This run uses the ASAP7 PDK with modified .lib files. The gates' delay, capacitance and power values were changed, so the results differ from those of the original ASAP7. The other PDK files (.lef, .gds, wire RC) are unchanged.

$ cat src/rtl/paddle_btn_ctrl.sv
// Paddle push-button conditioning: per-channel synchronizer, debounce and
// press/hold/auto-repeat FSM producing one-cycle paddle step pulses.
module paddle_btn_ctrl #(
    parameter int unsigned SYNC_STAGES     = 2,
    parameter int unsigned DEBOUNCE_CYCLES = 250000,
    parameter int unsigned HOLD_DELAY      = 5000000,
    parameter int unsigned REPEAT_PERIOD   = 100000,
    parameter int unsigned CNT_W           = 32
) (
    input  logic clk_i,
    input  logic reset_i,
    input  logic btn_dwn_i,
    input  logic btn_up_i,
    output logic dwn_level_o,
    output logic up_level_o,
    output logic step_dwn_o,
    output logic step_up_o
);

    localparam logic [1:0] ST_IDLE   = 2'd0;
    localparam logic [1:0] ST_HOLD   = 2'd1;
    localparam logic [1:0] ST_REPEAT = 2'd2;

    logic [1:0] btn_raw;
    logic [1:0] lvl_q;
    logic [1:0] lvl_next;
    logic [1:0] raw_step;

    assign btn_raw = {btn_up_i, btn_dwn_i};

    // Channel 0 is down, channel 1 is up.
    for (genvar c = 0; c < 2; c++) begin : g_ch
        logic [SYNC_STAGES-1:0] sync_q;
        logic                   lvl_r;
        logic                   lvl_d;
        logic [CNT_W-1:0]       cnt_q;
        logic [CNT_W-1:0]       cnt_d;
        logic [CNT_W-1:0]       tmr_q;
        logic [CNT_W-1:0]       tmr_d;
        logic [1:0]             state_q;
        logic [1:0]             state_d;
        logic                   step_c;

        always_ff @(posedge clk_i) begin
            if (reset_i) begin
                sync_q  <= '0;
                lvl_r   <= 1'b0;
                cnt_q   <= '0;
                tmr_q   <= '0;
                state_q <= ST_IDLE;
            end else begin
                sync_q  <= {sync_q[SYNC_STAGES-2:0], btn_raw[c]};
                lvl_r   <= lvl_d;
                cnt_q   <= cnt_d;
                tmr_q   <= tmr_d;
                state_q <= state_d;
            end
        end

        // Level flips only after DEBOUNCE_CYCLES consecutive differing samples.
        always_comb begin
            lvl_d = lvl_r;
            cnt_d = '0;
            if (sync_q[SYNC_STAGES-1] != lvl_r) begin
                if (cnt_q == CNT_W'(DEBOUNCE_CYCLES - 1)) begin
                    lvl_d = ~lvl_r;
                end else begin
                    cnt_d = cnt_q + CNT_W'(1);
                end
            end
        end

        // Decisions use the next level so steps line up with level_o.
        always_comb begin
            state_d = state_q;
            tmr_d   = tmr_q;
            step_c  = 1'b0;
            case (state_q)
                ST_IDLE: begin
                    if (lvl_d) begin
                        step_c  = 1'b1;
                        tmr_d   = '0;
                        state_d = ST_HOLD;
                    end
                end
                ST_HOLD: begin
                    if (!lvl_d) begin
                        tmr_d   = '0;
                        state_d = ST_IDLE;
                    end else if (tmr_q == CNT_W'(HOLD_DELAY - 1)) begin
                        step_c  = 1'b1;
                        tmr_d   = '0;
                        state_d = ST_REPEAT;
                    end else begin
                        tmr_d = tmr_q + CNT_W'(1);
                    end
                end
                ST_REPEAT: begin
                    if (!lvl_d) begin
                        tmr_d   = '0;
                        state_d = ST_IDLE;
                    end else if (tmr_q == CNT_W'(REPEAT_PERIOD - 1)) begin
                        step_c = 1'b1;
                        tmr_d  = '0;
                    end else begin
                        tmr_d = tmr_q + CNT_W'(1);
                    end
                end
                default: begin
                    tmr_d   = '0;
                    state_d = ST_IDLE;
                end
            endcase
        end

        assign lvl_q[c]    = lvl_r;
        assign lvl_next[c] = lvl_d;
        assign raw_step[c] = step_c;
    end

    // A channel's steps are suppressed while the opposite button is held.
    always_ff @(posedge clk_i) begin
        if (reset_i) begin
            step_dwn_o <= 1'b0;
            step_up_o  <= 1'b0;
        end else begin
            step_dwn_o <= raw_step[0] & ~lvl_next[1];
            step_up_o  <= raw_step[1] & ~lvl_next[0];
        end
    end

    assign dwn_level_o = lvl_q[0];
    assign up_level_o  = lvl_q[1];

endmodule
$ cat config.mk
export PLATFORM = asap7
export DESIGN_NAME = paddle_btn_ctrl
export DESIGN_NICKNAME = d
export VERILOG_FILES = /design/src/rtl/paddle_btn_ctrl.sv
export SDC_FILE = /design/constraint.sdc
export NUM_CORES = 1
export LEC_CHECK = 0
export BC_NLDM_LIB_FILES = /design/modified/asap7sc7p5t_AO_RVT_FF_nldm_211120.lib /design/modified/asap7sc7p5t_INVBUF_RVT_FF_nldm_220122.lib /design/modified/asap7sc7p5t_OA_RVT_FF_nldm_211120.lib /design/modified/asap7sc7p5t_SIMPLE_RVT_FF_nldm_211120.lib /design/modified/asap7sc7p5t_SEQ_RVT_FF_nldm_220123.lib
export BUFFER_PORTS_ARGS = -buffer_cell BUFx3_ASAP7_75t_R
export CAP_MARGIN = 20
export CORE_UTILIZATION = 65
export CORNER = BC
export DETAILED_ROUTE_END_ITERATION = 10
export GPL_TIMING_DRIVEN = 0
export PLACE_DENSITY = 0.84
export SKIP_LAST_GASP = 1
export SLEW_MARGIN = 15
export SYNTH_ARGS = -nofsm -noshare
export SYNTH_HDL_FRONTEND = slang
export SYNTH_SLANG_ARGS = --single-unit
$ cat constraint.sdc
# times in ps, capacitances in fF
create_clock -name clk_i -period 920 [get_ports clk_i]
set_input_delay 138 -clock clk_i [delete_from_list [all_inputs] [get_ports clk_i]]
set_output_delay 138 -clock clk_i [all_outputs]
set_load 10 [all_outputs]
$ cat asap7_excerpts/config.mk
# Excerpt of asap7/config.mk
# The design's config.mk overrides what is set with ?=.
export DONT_USE_CELLS          = *x1p*_ASAP7* *xp*_ASAP7*
export DONT_USE_CELLS          += SDF* ICG*
export IO_PLACER_H             ?= M4
export IO_PLACER_V             ?= M5
export MIN_ROUTING_LAYER       ?= M2
export MIN_CLK_ROUTING_LAYER   ?= M4
export MAX_ROUTING_LAYER       ?= M7
$ cat asap7_excerpts/tech.lef
# Excerpt of asap7/lef/asap7_tech_1x_201209.lef
LAYER M1
  TYPE ROUTING ;
  DIRECTION VERTICAL ;
  PITCH 0.036 ;
  WIDTH 0.018 ;
END M1
LAYER M2
  TYPE ROUTING ;
  DIRECTION HORIZONTAL ;
  WIDTH 0.018 ;
  PITCH 0.045 0.036 ;
END M2
LAYER M3
  TYPE ROUTING ;
  DIRECTION VERTICAL ;
  PITCH 0.036 ;
  WIDTH 0.018 ;
END M3
LAYER M4
  TYPE ROUTING ;
  DIRECTION HORIZONTAL ;
  PITCH 0.048 ;
  WIDTH 0.024 ;
END M4
LAYER M5
  TYPE ROUTING ;
  DIRECTION VERTICAL ;
  PITCH 0.048 ;
  WIDTH 0.024 ;
END M5
LAYER M6
  TYPE ROUTING ;
  DIRECTION HORIZONTAL ;
  PITCH 0.064 ;
  WIDTH 0.032 ;
END M6
LAYER M7
  TYPE ROUTING ;
  DIRECTION VERTICAL ;
  PITCH 0.064 ;
  WIDTH 0.032 ;
  TYPE ROUTING ;
  DIRECTION VERTICAL ;
END M7
# Excerpt of asap7/lef/asap7sc7p5t_28_R_1x_220121a.lef
SITE asap7sc7p5t
  CLASS CORE ;
  SIZE 0.054 BY 0.270 ;
END asap7sc7p5t
$ cat asap7_excerpts/setRC.tcl
# Excerpt of asap7/setRC.tcl
# kohm/um and fF/um, for estimates until the routed wires are extracted.
set_layer_rc -layer M2 -resistance 4.62311E-02 -capacitance 1.84542E-01
set_layer_rc -layer M3 -resistance 3.63251E-02 -capacitance 1.53955E-01
set_layer_rc -layer M4 -resistance 2.03083E-02 -capacitance 1.89434E-01
set_layer_rc -layer M5 -resistance 1.93005E-02 -capacitance 1.71593E-01
set_layer_rc -layer M6 -resistance 1.18619E-02 -capacitance 1.76146E-01
set_layer_rc -layer M7 -resistance 1.25311E-02 -capacitance 1.47030E-01
set_wire_rc -signal -resistance 3.23151E-02 -capacitance 1.73323E-01
set_wire_rc -clock -resistance 5.13971E-02 -capacitance 1.44549E-01
$ cat asap7_excerpts/modified/cells.lib
/* modified .lib (not the original values) */
/* An excerpt, not the whole library; the values are the modified ones that the flow read. Cells:
   for some kinds of gate, the type with the most instances after synthesis. It also covers part of
   the worst setup path after synthesis. Delay tables are given for some arcs of that path, cut to
   the rows and columns near its slews and loads. The other tables are samples, cut to their first
   index points. All files have the units and conditions of the first. Other cells, attributes and
   tables are omitted. */
/* /design/modified/asap7sc7p5t_AO_RVT_FF_nldm_211120.lib (modified) */
library (asap7sc7p5t_AO_RVT_FF_nldm_211120) {
  delay_model : table_lookup;
  capacitive_load_unit (1,ff);
  leakage_power_unit : "1pW";
  time_unit : "1ps";
  voltage_unit : "1V";
  nom_voltage : 0.77;
  lu_table_template (delay_template_7x7_x1) {
    variable_1 : input_net_transition;
    variable_2 : total_output_net_capacitance;
  }
  cell (AO21x1_ASAP7_75t_R) {
    area : 0.08748;
    leakage_power () {
      value : 44.2882;
    }
    pin (Y) {
      direction : output;
      function : "(A1 * A2) + (B)";
      max_capacitance : 46.08;
      timing () {
        related_pin : "A1";
        timing_sense : positive_unate;
        timing_type : combinational;
        cell_rise (delay_template_7x7_x1) {
          index_1 ("5, 10, 20");
          index_2 ("0.72, 1.44");
          values ( \
            "14.2744, 16.9077", \
            "15.2908, 17.9284", \
            "16.9736, 19.6594" \
          );
        }
      }
    }
    pin (A1) {
      direction : input;
      capacitance : 0.694409;
      rise_capacitance : 0.694409;
      fall_capacitance : 0.684989;
    }
    pin (A2) {
      direction : input;
      capacitance : 0.710274;
      rise_capacitance : 0.710274;
      fall_capacitance : 0.710081;
    }
    pin (B) {
      direction : input;
      capacitance : 0.710599;
      rise_capacitance : 0.702036;
      fall_capacitance : 0.710599;
    }
  }
}
/* /design/modified/asap7sc7p5t_INVBUF_RVT_FF_nldm_220122.lib (modified) */
library (asap7sc7p5t_INVBUF_RVT_FF_nldm_211120) {
  lu_table_template (delay_template_7x7_x1) {
    variable_1 : input_net_transition;
    variable_2 : total_output_net_capacitance;
  }
  cell (BUFx2_ASAP7_75t_R) {
    area : 0.0729;
    leakage_power () {
      value : 50.4476;
    }
    pin (Y) {
      direction : output;
      function : "A";
      max_capacitance : 92.16;
    }
    pin (A) {
      direction : input;
      capacitance : 0.530879;
      rise_capacitance : 0.530879;
      fall_capacitance : 0.53057;
    }
  }
  cell (BUFx4f_ASAP7_75t_R) {
    area : 0.11664;
    pin (Y) {
      direction : output;
      function : "A";
      max_capacitance : 184.32;
      timing () {
        related_pin : "A";
        timing_sense : positive_unate;
        timing_type : combinational;
        cell_fall (delay_template_7x7_x1) {
          index_1 ("20, 40, 80");
          index_2 ("5.76, 11.52");
          values ( \
            "34.5002, 41.1197", \
            "42.7427, 49.5602", \
            "54.2374, 61.3742" \
          );
        }
      }
    }
    pin (A) {
      direction : input;
      capacitance : 1.00275;
      rise_capacitance : 1.00275;
      fall_capacitance : 1.00224;
    }
  }
  cell (INVx1_ASAP7_75t_R) {
    area : 0.04374;
    leakage_power () {
      value : 26.093;
    }
    pin (Y) {
      direction : output;
      function : "!A";
      max_capacitance : 46.08;
      timing () {
        related_pin : "A";
        timing_sense : negative_unate;
        timing_type : combinational;
        cell_rise (delay_template_7x7_x1) {
          index_1 ("5, 10, 20");
          index_2 ("0.72, 1.44, 2.88");
          values ( \
            "4.83918, 6.67921, 10.2823", \
            "6.21629, 8.24607, 11.8329", \
            "8.16516, 10.8613, 15.1098" \
          );
        }
      }
    }
    pin (A) {
      direction : input;
      capacitance : 0.629019;
      rise_capacitance : 0.628984;
      fall_capacitance : 0.629019;
    }
  }
}
/* /design/modified/asap7sc7p5t_OA_RVT_FF_nldm_211120.lib (modified) */
library (asap7sc7p5t_OA_RVT_FF_nldm_211120) {
  lu_table_template (delay_template_7x7_x1) {
    variable_1 : input_net_transition;
    variable_2 : total_output_net_capacitance;
  }
  cell (OA211x2_ASAP7_75t_R) {
    area : 0.11664;
    pin (Y) {
      direction : output;
      function : "(A1 * B * C) + (A2 * B * C)";
      max_capacitance : 92.16;
      timing () {
        related_pin : "A1";
        timing_sense : positive_unate;
        timing_type : combinational;
        cell_fall (delay_template_7x7_x1) {
          index_1 ("10, 20, 40");
          index_2 ("1.44, 2.88");
          values ( \
            "22.9144, 25.6561", \
            "25.0266, 27.7517", \
            "29.038, 31.8159" \
          );
        }
      }
    }
    pin (A1) {
      direction : input;
      capacitance : 0.703516;
      rise_capacitance : 0.697631;
      fall_capacitance : 0.703516;
    }
    pin (A2) {
      direction : input;
      capacitance : 0.741545;
      rise_capacitance : 0.741087;
      fall_capacitance : 0.741545;
    }
    pin (B) {
      direction : input;
      capacitance : 0.568122;
      rise_capacitance : 0.568122;
      fall_capacitance : 0.559378;
    }
    pin (C) {
      direction : input;
      capacitance : 0.581439;
      rise_capacitance : 0.581439;
      fall_capacitance : 0.570885;
    }
  }
  cell (OAI21x1_ASAP7_75t_R) {
    area : 0.11664;
    leakage_power () {
      value : 100.732;
    }
    pin (Y) {
      direction : output;
      function : "(!A1 * !A2) + (!B)";
      max_capacitance : 46.08;
    }
    pin (A1) {
      direction : input;
      capacitance : 1.61097;
      rise_capacitance : 1.61097;
      fall_capacitance : 1.5924;
    }
    pin (A2) {
      direction : input;
      capacitance : 1.4026;
      rise_capacitance : 1.40089;
      fall_capacitance : 1.4026;
    }
    pin (B) {
      direction : input;
      capacitance : 1.79256;
      rise_capacitance : 1.79175;
      fall_capacitance : 1.79256;
    }
  }
}
/* /design/modified/asap7sc7p5t_SIMPLE_RVT_FF_nldm_211120.lib (modified) */
library (asap7sc7p5t_SIMPLE_RVT_FF_nldm_250407) {
  lu_table_template (delay_template_7x7) {
    variable_1 : input_net_transition;
    variable_2 : total_output_net_capacitance;
  }
  power_lut_template (power_template_7x7) {
    variable_1 : input_transition_time;
    variable_2 : total_output_net_capacitance;
  }
  cell (AND2x2_ASAP7_75t_R) {
    area : 0.08748;
    pin (Y) {
      direction : output;
      function : "(A * B)";
      max_capacitance : 92.16;
      timing () {
        related_pin : "B";
        timing_sense : positive_unate;
        timing_type : combinational;
        cell_rise (delay_template_7x7) {
          index_1 ("5, 10, 20");
          index_2 ("1.44, 2.88, 5.76");
          values ( \
            "17.1721, 20.1355, 25.2309", \
            "18.8887, 21.8393, 26.9505", \
            "22.0353, 24.9844, 30.1197" \
          );
        }
      }
    }
    pin (A) {
      direction : input;
      capacitance : 0.520285;
      rise_capacitance : 0.520285;
      fall_capacitance : 0.509897;
    }
    pin (B) {
      direction : input;
      capacitance : 0.53085;
      rise_capacitance : 0.530048;
      fall_capacitance : 0.53085;
    }
  }
  cell (AND3x1_ASAP7_75t_R) {
    area : 0.08748;
    cell_leakage_power : 43.848;
    leakage_power () {
      value : 43.848;
    }
    pin (Y) {
      direction : output;
      function : "(A * B * C)";
      max_capacitance : 46.08;
      internal_power () {
        related_pin : "C";
        rise_power (power_template_7x7) {
          index_1 ("5, 10");
          index_2 ("0.72, 1.44");
          values ( \
            "0.651825, 0.669526", \
            "0.632605, 0.650115" \
          );
        }
      }
    }
    pin (A) {
      direction : input;
      capacitance : 0.601056;
      rise_capacitance : 0.600228;
      fall_capacitance : 0.601056;
    }
    pin (B) {
      direction : input;
      capacitance : 0.563451;
      rise_capacitance : 0.563451;
      fall_capacitance : 0.553174;
    }
    pin (C) {
      direction : input;
      capacitance : 0.593784;
      rise_capacitance : 0.593784;
      fall_capacitance : 0.5828;
    }
  }
  cell (NAND2x1_ASAP7_75t_R) {
    area : 0.08748;
    cell_leakage_power : 70.1019;
    leakage_power () {
      value : 70.1019;
    }
    pin (Y) {
      direction : output;
      function : "(!A) + (!B)";
      max_capacitance : 46.08;
      timing () {
        related_pin : "A";
        timing_sense : negative_unate;
        timing_type : combinational;
        cell_rise (delay_template_7x7) {
          index_1 ("5, 10");
          index_2 ("0.72, 1.44");
          values ( \
            "8.45288, 10.6353", \
            "10.2394, 12.4349" \
          );
        }
      }
      internal_power () {
        related_pin : "B";
        rise_power (power_template_7x7) {
          index_1 ("5, 10");
          index_2 ("0.72, 1.44, 2.88");
          values ( \
            "0.365179, 0.399258, 0.430441", \
            "0.333065, 0.362632, 0.397024" \
          );
        }
      }
    }
    pin (A) {
      direction : input;
      capacitance : 1.00345;
      rise_capacitance : 1.00345;
      fall_capacitance : 0.972138;
    }
    pin (B) {
      direction : input;
      capacitance : 1.00491;
      rise_capacitance : 1.00341;
      fall_capacitance : 1.00491;
    }
  }
  cell (NOR2x1_ASAP7_75t_R) {
    area : 0.08748;
    cell_leakage_power : 30.7348;
    leakage_power () {
      value : 30.7348;
    }
    pin (Y) {
      direction : output;
      function : "(!A * !B)";
      max_capacitance : 46.08;
      timing () {
        related_pin : "B";
        timing_sense : negative_unate;
        timing_type : combinational;
        cell_fall (delay_template_7x7) {
          index_1 ("20, 40");
          index_2 ("0.72, 1.44");
          values ( \
            "14.537, 18.8537", \
            "18.3417, 23.9529" \
          );
        }
      }
    }
    pin (A) {
      direction : input;
      capacitance : 1.40538;
      rise_capacitance : 1.35805;
      fall_capacitance : 1.40538;
    }
    pin (B) {
      direction : input;
      capacitance : 1.42441;
      rise_capacitance : 1.42441;
      fall_capacitance : 1.42188;
    }
  }
  cell (OR3x1_ASAP7_75t_R) {
    area : 0.08748;
    cell_leakage_power : 82.2716;
    leakage_power () {
      value : 82.2716;
    }
    pin (Y) {
      direction : output;
      function : "(A) + (B) + (C)";
      max_capacitance : 46.08;
    }
    pin (A) {
      direction : input;
      capacitance : 0.601399;
      rise_capacitance : 0.601399;
      fall_capacitance : 0.60027;
    }
    pin (B) {
      direction : input;
      capacitance : 0.564132;
      rise_capacitance : 0.553343;
      fall_capacitance : 0.564132;
    }
    pin (C) {
      direction : input;
      capacitance : 0.594567;
      rise_capacitance : 0.58251;
      fall_capacitance : 0.594567;
    }
  }
  cell (OR4x1_ASAP7_75t_R) {
    area : 0.10206;
    pin (Y) {
      direction : output;
      function : "(A) + (B) + (C) + (D)";
      max_capacitance : 46.08;
      timing () {
        related_pin : "B";
        timing_sense : positive_unate;
        timing_type : combinational;
        cell_fall (delay_template_7x7) {
          index_1 ("20, 40, 80");
          index_2 ("1.44, 2.88");
          values ( \
            "32.0701, 37.1495", \
            "36.3485, 41.5048", \
            "42.9794, 48.2646" \
          );
        }
      }
    }
    pin (A) {
      direction : input;
      capacitance : 0.604376;
      rise_capacitance : 0.604376;
      fall_capacitance : 0.60295;
    }
    pin (B) {
      direction : input;
      capacitance : 0.564553;
      rise_capacitance : 0.553972;
      fall_capacitance : 0.564553;
    }
    pin (C) {
      direction : input;
      capacitance : 0.563347;
      rise_capacitance : 0.551693;
      fall_capacitance : 0.563347;
    }
    pin (D) {
      direction : input;
      capacitance : 0.580008;
      rise_capacitance : 0.567336;
      fall_capacitance : 0.580008;
    }
  }
  cell (XOR2x2_ASAP7_75t_R) {
    area : 0.16038;
    cell_leakage_power : 162.452;
    leakage_power () {
      value : 162.452;
    }
    pin (Y) {
      direction : output;
      function : "(A * !B) + (!A * B)";
      max_capacitance : 92.16;
      timing () {
        related_pin : "B";
        timing_sense : non_unate;
        timing_type : combinational;
        cell_rise (delay_template_7x7) {
          index_1 ("20, 40");
          index_2 ("1.44, 2.88");
          values ( \
            "42.2449, 46.1538", \
            "48.8438, 52.7353" \
          );
        }
      }
    }
    pin (A) {
      direction : input;
      capacitance : 1.29457;
      rise_capacitance : 1.19433;
      fall_capacitance : 1.29457;
    }
    pin (B) {
      direction : input;
      capacitance : 1.40626;
      rise_capacitance : 1.40626;
      fall_capacitance : 1.39776;
    }
  }
}
/* /design/modified/asap7sc7p5t_SEQ_RVT_FF_nldm_220123.lib (modified) */
library (asap7sc7p5t_SEQ_RVT_FF_nldm_220123) {
  lu_table_template (delay_template_7x7) {
    variable_1 : input_net_transition;
    variable_2 : total_output_net_capacitance;
  }
  power_lut_template (passive_power_template_7x1) {
    variable_1 : input_transition_time;
  }
  cell (DFFHQNx1_ASAP7_75t_R) {
    area : 0.2916;
    leakage_power () {
      value : 143.163;
    }
    pin (QN) {
      direction : output;
      function : "IQN";
      max_capacitance : 46.08;
      timing () {
        related_pin : "CLK";
        timing_sense : non_unate;
        timing_type : rising_edge;
        cell_rise (delay_template_7x7) {
          index_1 ("5, 10");
          index_2 ("2.88, 5.76, 11.52");
          values ( \
            "68.9033, 83.6722, 109.525", \
            "71.397, 86.1991, 112.073" \
          );
        }
      }
    }
    pin (CLK) {
      direction : input;
      capacitance : 0.568991;
      rise_capacitance : 0.564019;
      fall_capacitance : 0.568991;
      internal_power () {
        when : "(!D * !QN)";
        fall_power (passive_power_template_7x1) {
          index_1 ("5, 10, 20");
          values ( \
            "1.1241, 1.11503, 1.10696" \
          );
        }
      }
    }
    pin (D) {
      direction : input;
      capacitance : 0.677272;
      rise_capacitance : 0.677272;
      fall_capacitance : 0.674989;
    }
    ff (IQN,IQNN) {
      clocked_on : "CLK";
      next_state : "!D";
    }
  }
}
# results with the modified .lib
* Word level (Yosys, flattened, before mapping)
Cells that the tools add are included.
Storage, ports and cells: bits in registers 140, output and inout port bits 4, logic and storage cells 86
Operators by class: add/subtract/negate cells 4, equal/unequal tests 18, muxes and demuxes 38, bitwise gates (word level) 8, reductions and logical operators 6
Operator list (number):
- $mux W32 | 10
- $pmux W32 S3 | 2
- $add A32 B1 Y32 const B | 4
- $eq A32 B17 Y1 const B | 2
- $eq A32 B18 Y1 const B | 2
- $eq A32 B23 Y1 const B | 2
- $mux W2 | 8
- $mux W1 | 14
- $pmux W2 S3 | 2
- $ne A2 B2 Y1 const B | 4
- $ne A3 B3 Y1 const B | 2
- $not A1 Y1 | 6
- $pmux W1 S3 | 2
- $reduce_and A3 Y1 | 2
- $reduce_or A3 Y1 | 2
- $eq A2 B1 Y1 const B | 2
- $eq A2 B2 Y1 const B | 2
- $logic_not A2 Y1 | 2
- $and A1 B1 Y1 | 2
- $ne A1 B1 Y1 | 2

* Longest topological paths before layout
depth after elaboration 6, depth in mapped cells 11, depth with buffers taken out 8

* Worst setup path before layout
Ideal clock, no wire load.
path kind flip-flop to flip-flop, start register g_ch[0].cnt_q[21], end register g_ch[0].tmr_q[19], library setup time 24.6 ps, arrival time 387.5 ps, data required time 895.4 ps, path slack 507.8 ps, stages on the path, launching flop included 11, period minus slack after synthesis 412.2 ps, cells stage by stage DFFHQNx1 AND4x1 AND5x1 AND5x1 NOR2x1 OA211x2 BUFx3 BUFx4f OR4x1 XOR2x2 AND2x2
On the way: word-level cells in the longest chain between the ends 5, elaborated cells on any way between the ends 7
Ends and longest elaborated chain:
- start, declared | line 36 | logic [CNT_W-1:0] cnt_q;
- start signal, assigned | line 54 | cnt_q <= cnt_d;
- $eq A32 B18 Y1 (*) | line 65 | if (cnt_q == CNT_W'(DEBOUNCE_CYCLES - 1)) begin
- $mux W1 (*) | line 65
- $mux W1 (*) | line 64 | if (sync_q[SYNC_STAGES-1] != lvl_r) begin
- $mux W32, on equally long branches | line 99, 87
- $pmux W32 S3 | line 78 | case (state_q)
- end signal, assigned | line 55 | tmr_q <= tmr_d;
- end, declared | line 38 | logic [CNT_W-1:0] tmr_q;
Mark *: on every way between the ends. The rest lies on a longest branch, timed or not. A chain may end at the register's enable or synchronous reset.

* Final worst setup path
start register g_ch[0].cnt_q[24], end register g_ch[0].tmr_q[19]
Same word-level chain as after synthesis.

* Cells and area after synthesis, for the excerpt's cell types
Instances and area:
- DFFHQNx1 | number 140, area 40.824 sq um
- AND3x1 | number 77, area 6.736 sq um
- NAND2x1 | number 59, area 5.161 sq um
- OR3x1 | number 48, area 4.199 sq um
- OAI21x1 | number 43, area 5.016 sq um
- OR4x1 | number 39, area 3.980 sq um
- AND2x2 | number 38, area 3.324 sq um
- INVx1 | number 36, area 1.575 sq um
- BUFx2 | number 30, area 2.187 sq um
- XOR2x2 | number 25, area 4.010 sq um
- OA211x2 | number 17, area 1.983 sq um
- NOR2x1 | number 15, area 1.312 sq um
- AO21x1 | number 10, area 0.875 sq um
- BUFx4f | number 1, area 0.117 sq um
- types not in the excerpt (15) | number 114, area 12.612 sq um
- total | number 692, area 93.910 sq um

* Slew, load and delay along the worst setup path after synthesis
Ideal clock, no wire load.
Launch: path kind flip-flop to flip-flop, clock arrival at the launching flip-flop 0.0 ps
Arcs:
- DFFHQNx1 | pins CLK to QN, edges rise to rise, input slew 0.0 ps, output load 3.95 fF, cell delay 71.9 ps, output arrival 71.9 ps
- AND4x1 | pins D to Y, edges rise to rise, input slew 51.7 ps, output load 0.48 fF, cell delay 28.6 ps, output arrival 100.5 ps
- AND5x1 | pins D to Y, edges rise to rise, input slew 11.3 ps, output load 0.48 fF, cell delay 34.5 ps, output arrival 135.0 ps
- AND5x1 | pins B to Y, edges rise to rise, input slew 13.4 ps, output load 3.63 fF, cell delay 42.8 ps, output arrival 177.8 ps
- NOR2x1 | pins B to Y, edges rise to fall, input slew 34.1 ps, output load 1.23 fF, cell delay 20.9 ps, output arrival 198.8 ps
- OA211x2 | pins A1 to Y, edges fall to fall, input slew 35.9 ps, output load 0.64 fF, cell delay 26.7 ps, output arrival 225.4 ps
- BUFx3 | pins A to Y, edges fall to fall, input slew 9.5 ps, output load 5.52 fF, cell delay 31.0 ps, output arrival 256.4 ps
- BUFx4f | pins A to Y, edges fall to fall, input slew 21.7 ps, output load 6.56 fF, cell delay 36.1 ps, output arrival 292.5 ps
- OR4x1 | pins B to Y, edges fall to fall, input slew 20.7 ps, output load 2.80 fF, cell delay 37.0 ps, output arrival 329.6 ps
- XOR2x2 | pins B to Y, edges fall to rise, input slew 22.7 ps, output load 0.53 fF, cell delay 40.7 ps, output arrival 370.2 ps
- AND2x2 | pins B to Y, edges rise to rise, input slew 9.9 ps, output load 0.68 fF, cell delay 17.3 ps, output arrival 387.5 ps
End of the path: arrival time 387.5 ps, data required time 895.4 ps, path slack 507.8 ps

# results with the modified .lib
==> metrics.md <==
| Metric | Value |
|---|---|
| Die extent in y | 14.0 µm |
| Seq/Total Area, Yosys | between 40% and 50% |
| M3 Routed Length | roughly 750 µm |
| Critical path arrival | roughly 530 ps |
| Crit. End Element | flip-flop |
| Most common cell after layout, fill and taps aside | DFFHQNx1 |
| Fill cells | 672 |
| Period utilization | between 40% and 50% |
| Worst R2R Path Depth | 10 |
| Area delta synth->final | 7.90% |
| Final HPWL DP | approximately 1.1 mm |
| Xor/xnor share of the synthesized area | about 5.6% |
| WL M4 | about 110 µm |
| Die X | around 14 µm |
| Post-synth cell types | 29 |
| Tightest Pin Transition | 86.3 ps |
| Global-route wire length before repair | between 2 and 3 mm |
| Wire length on M2 | slightly below 600 µm |
| Crit path kind | flip-flop to flip-flop |
| # port buffers | 6 |
| Number of synthesized register bits | 140 |
| Final Critical Period | roughly 430 ps |
| Vias in the first global route | 5720 |
| Maximum VDD drop | 2.34 mV |
| Crit path max fanout | 10 |
| Gr ovfl total | 0 |
| FMAX | between 2 and 2.5 GHz |
| H-tree Lvls | 4 |
| CTS clk-pin slew, worst paths | 22 ps |
| Clock network power share | about 44% |
| Max Cap Viol | 0 |
| WP data required | around 1000 ps |
| Resize count post-CTS | 0 |
| Largest family of logic cells by synthesized area | simple AND/OR/NAND/NOR gates |
| Inst Count DP | 786 |
| Compound-Gate Fraction of Synth Area | 10.8% |
| Avg Cell Area, Syn | roughly 0.14 µm² |
| Die area | about 200 µm² |
| Net Sw Power | around 0.1 mW |
| CORE AREA | ~140 µm² |
| Row Count | 44 |
| Inserted Diodes | 0 |
| R2r setup slk | between 400 and 500 ps |
| Yosys warning count | 1 |
| Boundary Pins | 8 |
| Cell Area, Synth | approximately 94 µm² |
| Leakage dissipation | roughly 58 nW |
| Min Hold Slack | 38.2 ps |
| R2R Path Start | g_ch[0].cnt_q[24] |
| Via/cell ratio | between 7 and 8 |
| Internal power | ~0.54 mW |
| Final Skew | around 6.6 ps |
| Layout Cells excl Fill | roughly 820 |
| Clk buf depth | 2 |
| Reg2Reg Capture Point | g_ch[0].tmr_q[19] |
| # hold bufs at CTS | 0 |
| Net Sw Frac | approximately 15% |
| Worst-Skew Late Latency | roughly 110 ps |
| RSZ-0062 raised after global routing | false |
| # Post-CTS Setup Buffers | 0 |
| Dpl cell area | roughly 97 µm² |
| Final hold violations | 0 |
| Worst hold start | btn_up_i |
| Total track usage | 9.59% |
| Final Max Tran Viols | 0 |
| Commonest non-fill, non-tap cells in the layout | DFFHQNx1, AND3x1, NAND2x1 |
| Min-Delay Path Class | input pin to flip-flop |
| Hold path endpoint | g_ch[1].sync_q[0] |
| Clk sinks | 140 |
| Final setup fails | 0 |
| Status | complete, no violations |
| Post-Route WL | 1.47 mm |
| Adder-Cell Fraction of Synth Area | 0% |
| Via count | between 6000 and 7000 |
| Initial drt markers | 112 |
| Max_slew headroom | between 70 and 80% |
| TritonCTS Buffers | 17 |
| Fin nets | between 700 and 800 |
| Worst setup SP type | flip-flop |
| DRC errors left | 0 |
| Largest net degree at the start of global routing | 17 |
| Share of cells above drive strength 1 | 27.5% |
| Worst Hold Depth | 2 |
| ANT nets after route | 0 |
| Final GP Congestion | between 0.5 and 0.6 |
| TritonCTS clock tree | done |
| Syn_nets | between 600 and 700 |
| Simple-gate share of the synthesized area | about a third |
| Reg power frac | 55.0% |
| Combinational power share | approximately 1.3% |
| Root Driver | BUFx4 |
| Setup_tns | 0 ps |
| Cell area power density | about 6300 mW/mm² |
| Syn Inst Count | 692 |
| Post-route cell area | between 100 and 150 µm² |
| Initial core utilization | between 60% and 70% |
| WL per Instance | 1.80 µm |
| Detailed Routing Iterations Pass 1 | 4 |
[worst max-delay path: stages (launching register included)]
cell,delay (ps)
DFFHQNx1,85
AND4x1,33
AND5x1,35
AND5x1,45
NOR2x1,23
OA211x2,25
BUFx3,33
BUFx4f,41
OR4x1,39
XOR2x2,42
AND2x2,18
[area by class of cell]
class | count | area [µm²] | share of cell area (%)
multi-input cells | 476 | 48.3 | 47.7
flip-flops and latches | 140 | 40.8 | 40.3
inverters | 36 | 1.57 | 1.55
repair buffers | 6 | 0.525 | 0.518
clock inverters | 12 | 0.860 | 0.849
plain buffers | 40 | 3.21 | 3.17
clock buffers | 18 | 3.47 | 3.42
well taps | 88 | 2.57 | 2.53
[routing by layer]
metal,GRT usage [%],up-vias,share of wire (%)
M2,22.0,3350,40
M4,2.79,32,7.3
M1,-,2489,-
M5,2.25,0,1.6
M7,0,-,0
M6,0,0,0
M3,19.6,291,51
[flip-flops by register name, summed over array words and instances (netlist names)]
signal        flops
dwn_level_o       1
g_ch.state_q      4
g_ch.cnt_q       64
step_up_o         1
g_ch.sync_q       4
step_dwn_o        1
g_ch.tmr_q       64
up_level_o        1
[power by group through the flow]
stage          clock (mW)  sequential [mW]  combinational, mW
2_1_floorplan           0            0.366            0.00683
3_3_place_gp            0            0.366            0.00808
3_5_place_dp            0            0.366            0.00814
4_1_cts             0.281            0.351            0.00816
5_1_grt             0.288            0.351            0.00847
6_report            0.279            0.351            0.00811
[stage by stage]
stage	power [mW]	util [%]	setup WS (ps)
floorplan	0.373	-	508
global placement	0.374	68.1	488
detailed placement	0.374	68.1	487
CTS	0.640	71.2	488
global route	0.648	71.2	476
finish	0.638	71.2	487
[logic make-up after synthesis]
| kind of cell | after synthesis |
|---|---|
| simple gates | 355 |
| flops | 140 |
| compound gates | 88 |
| buf+inv | 76 |
| xor+xnor | 33 |
[cells in the mapped netlist, drive strengths merged]
| cell type | count | share of area [%] |
|---|---|---|
| AND2 | 39 | 3.7 |
| AND3 | 77 | 7.2 |
| AND4 | 23 | 2.5 |
| AND5 | 8 | 0.99 |
| AO21 | 10 | 0.93 |
| AO211 | 1 | 0.25 |
| AO22 | 2 | 0.28 |
| AOI21 | 9 | 1.1 |
| AOI211 | 1 | 0.19 |
| BUF | 40 | 3.4 |
| DFFHQN | 140 | 43 |
| INV | 36 | 1.7 |
| NAND2 | 59 | 5.5 |
| NAND3 | 1 | 0.17 |
| NOR2 | 15 | 1.4 |
| NOR3 | 2 | 0.34 |
| OA21 | 5 | 0.54 |
| OA211 | 17 | 2.1 |
| OAI21 | 43 | 5.3 |
| OR2 | 29 | 2.7 |
| OR3 | 48 | 4.5 |
| OR4 | 39 | 4.2 |
| OR5 | 15 | 1.9 |
| XNOR2 | 8 | 1.4 |
| XOR2 | 25 | 4.3 |
[worst max-delay path by stage]
stage                            from                 to  slack [ps]  depth (start not counted)
detailed placement  g_ch[0].cnt_q[24]  g_ch[0].tmr_q[19]         487                         10
floorplan           g_ch[0].cnt_q[21]  g_ch[0].tmr_q[19]         508                         10
finish              g_ch[0].cnt_q[24]  g_ch[0].tmr_q[19]         487                         10
global route        g_ch[0].cnt_q[24]  g_ch[0].tmr_q[19]         476                         10
CTS                 g_ch[0].cnt_q[24]  g_ch[0].tmr_q[19]         488                         10
global placement     g_ch[0].cnt_q[9]  g_ch[0].tmr_q[19]         488                         10
Note: power is estimated with default switching activity, not from simulation.
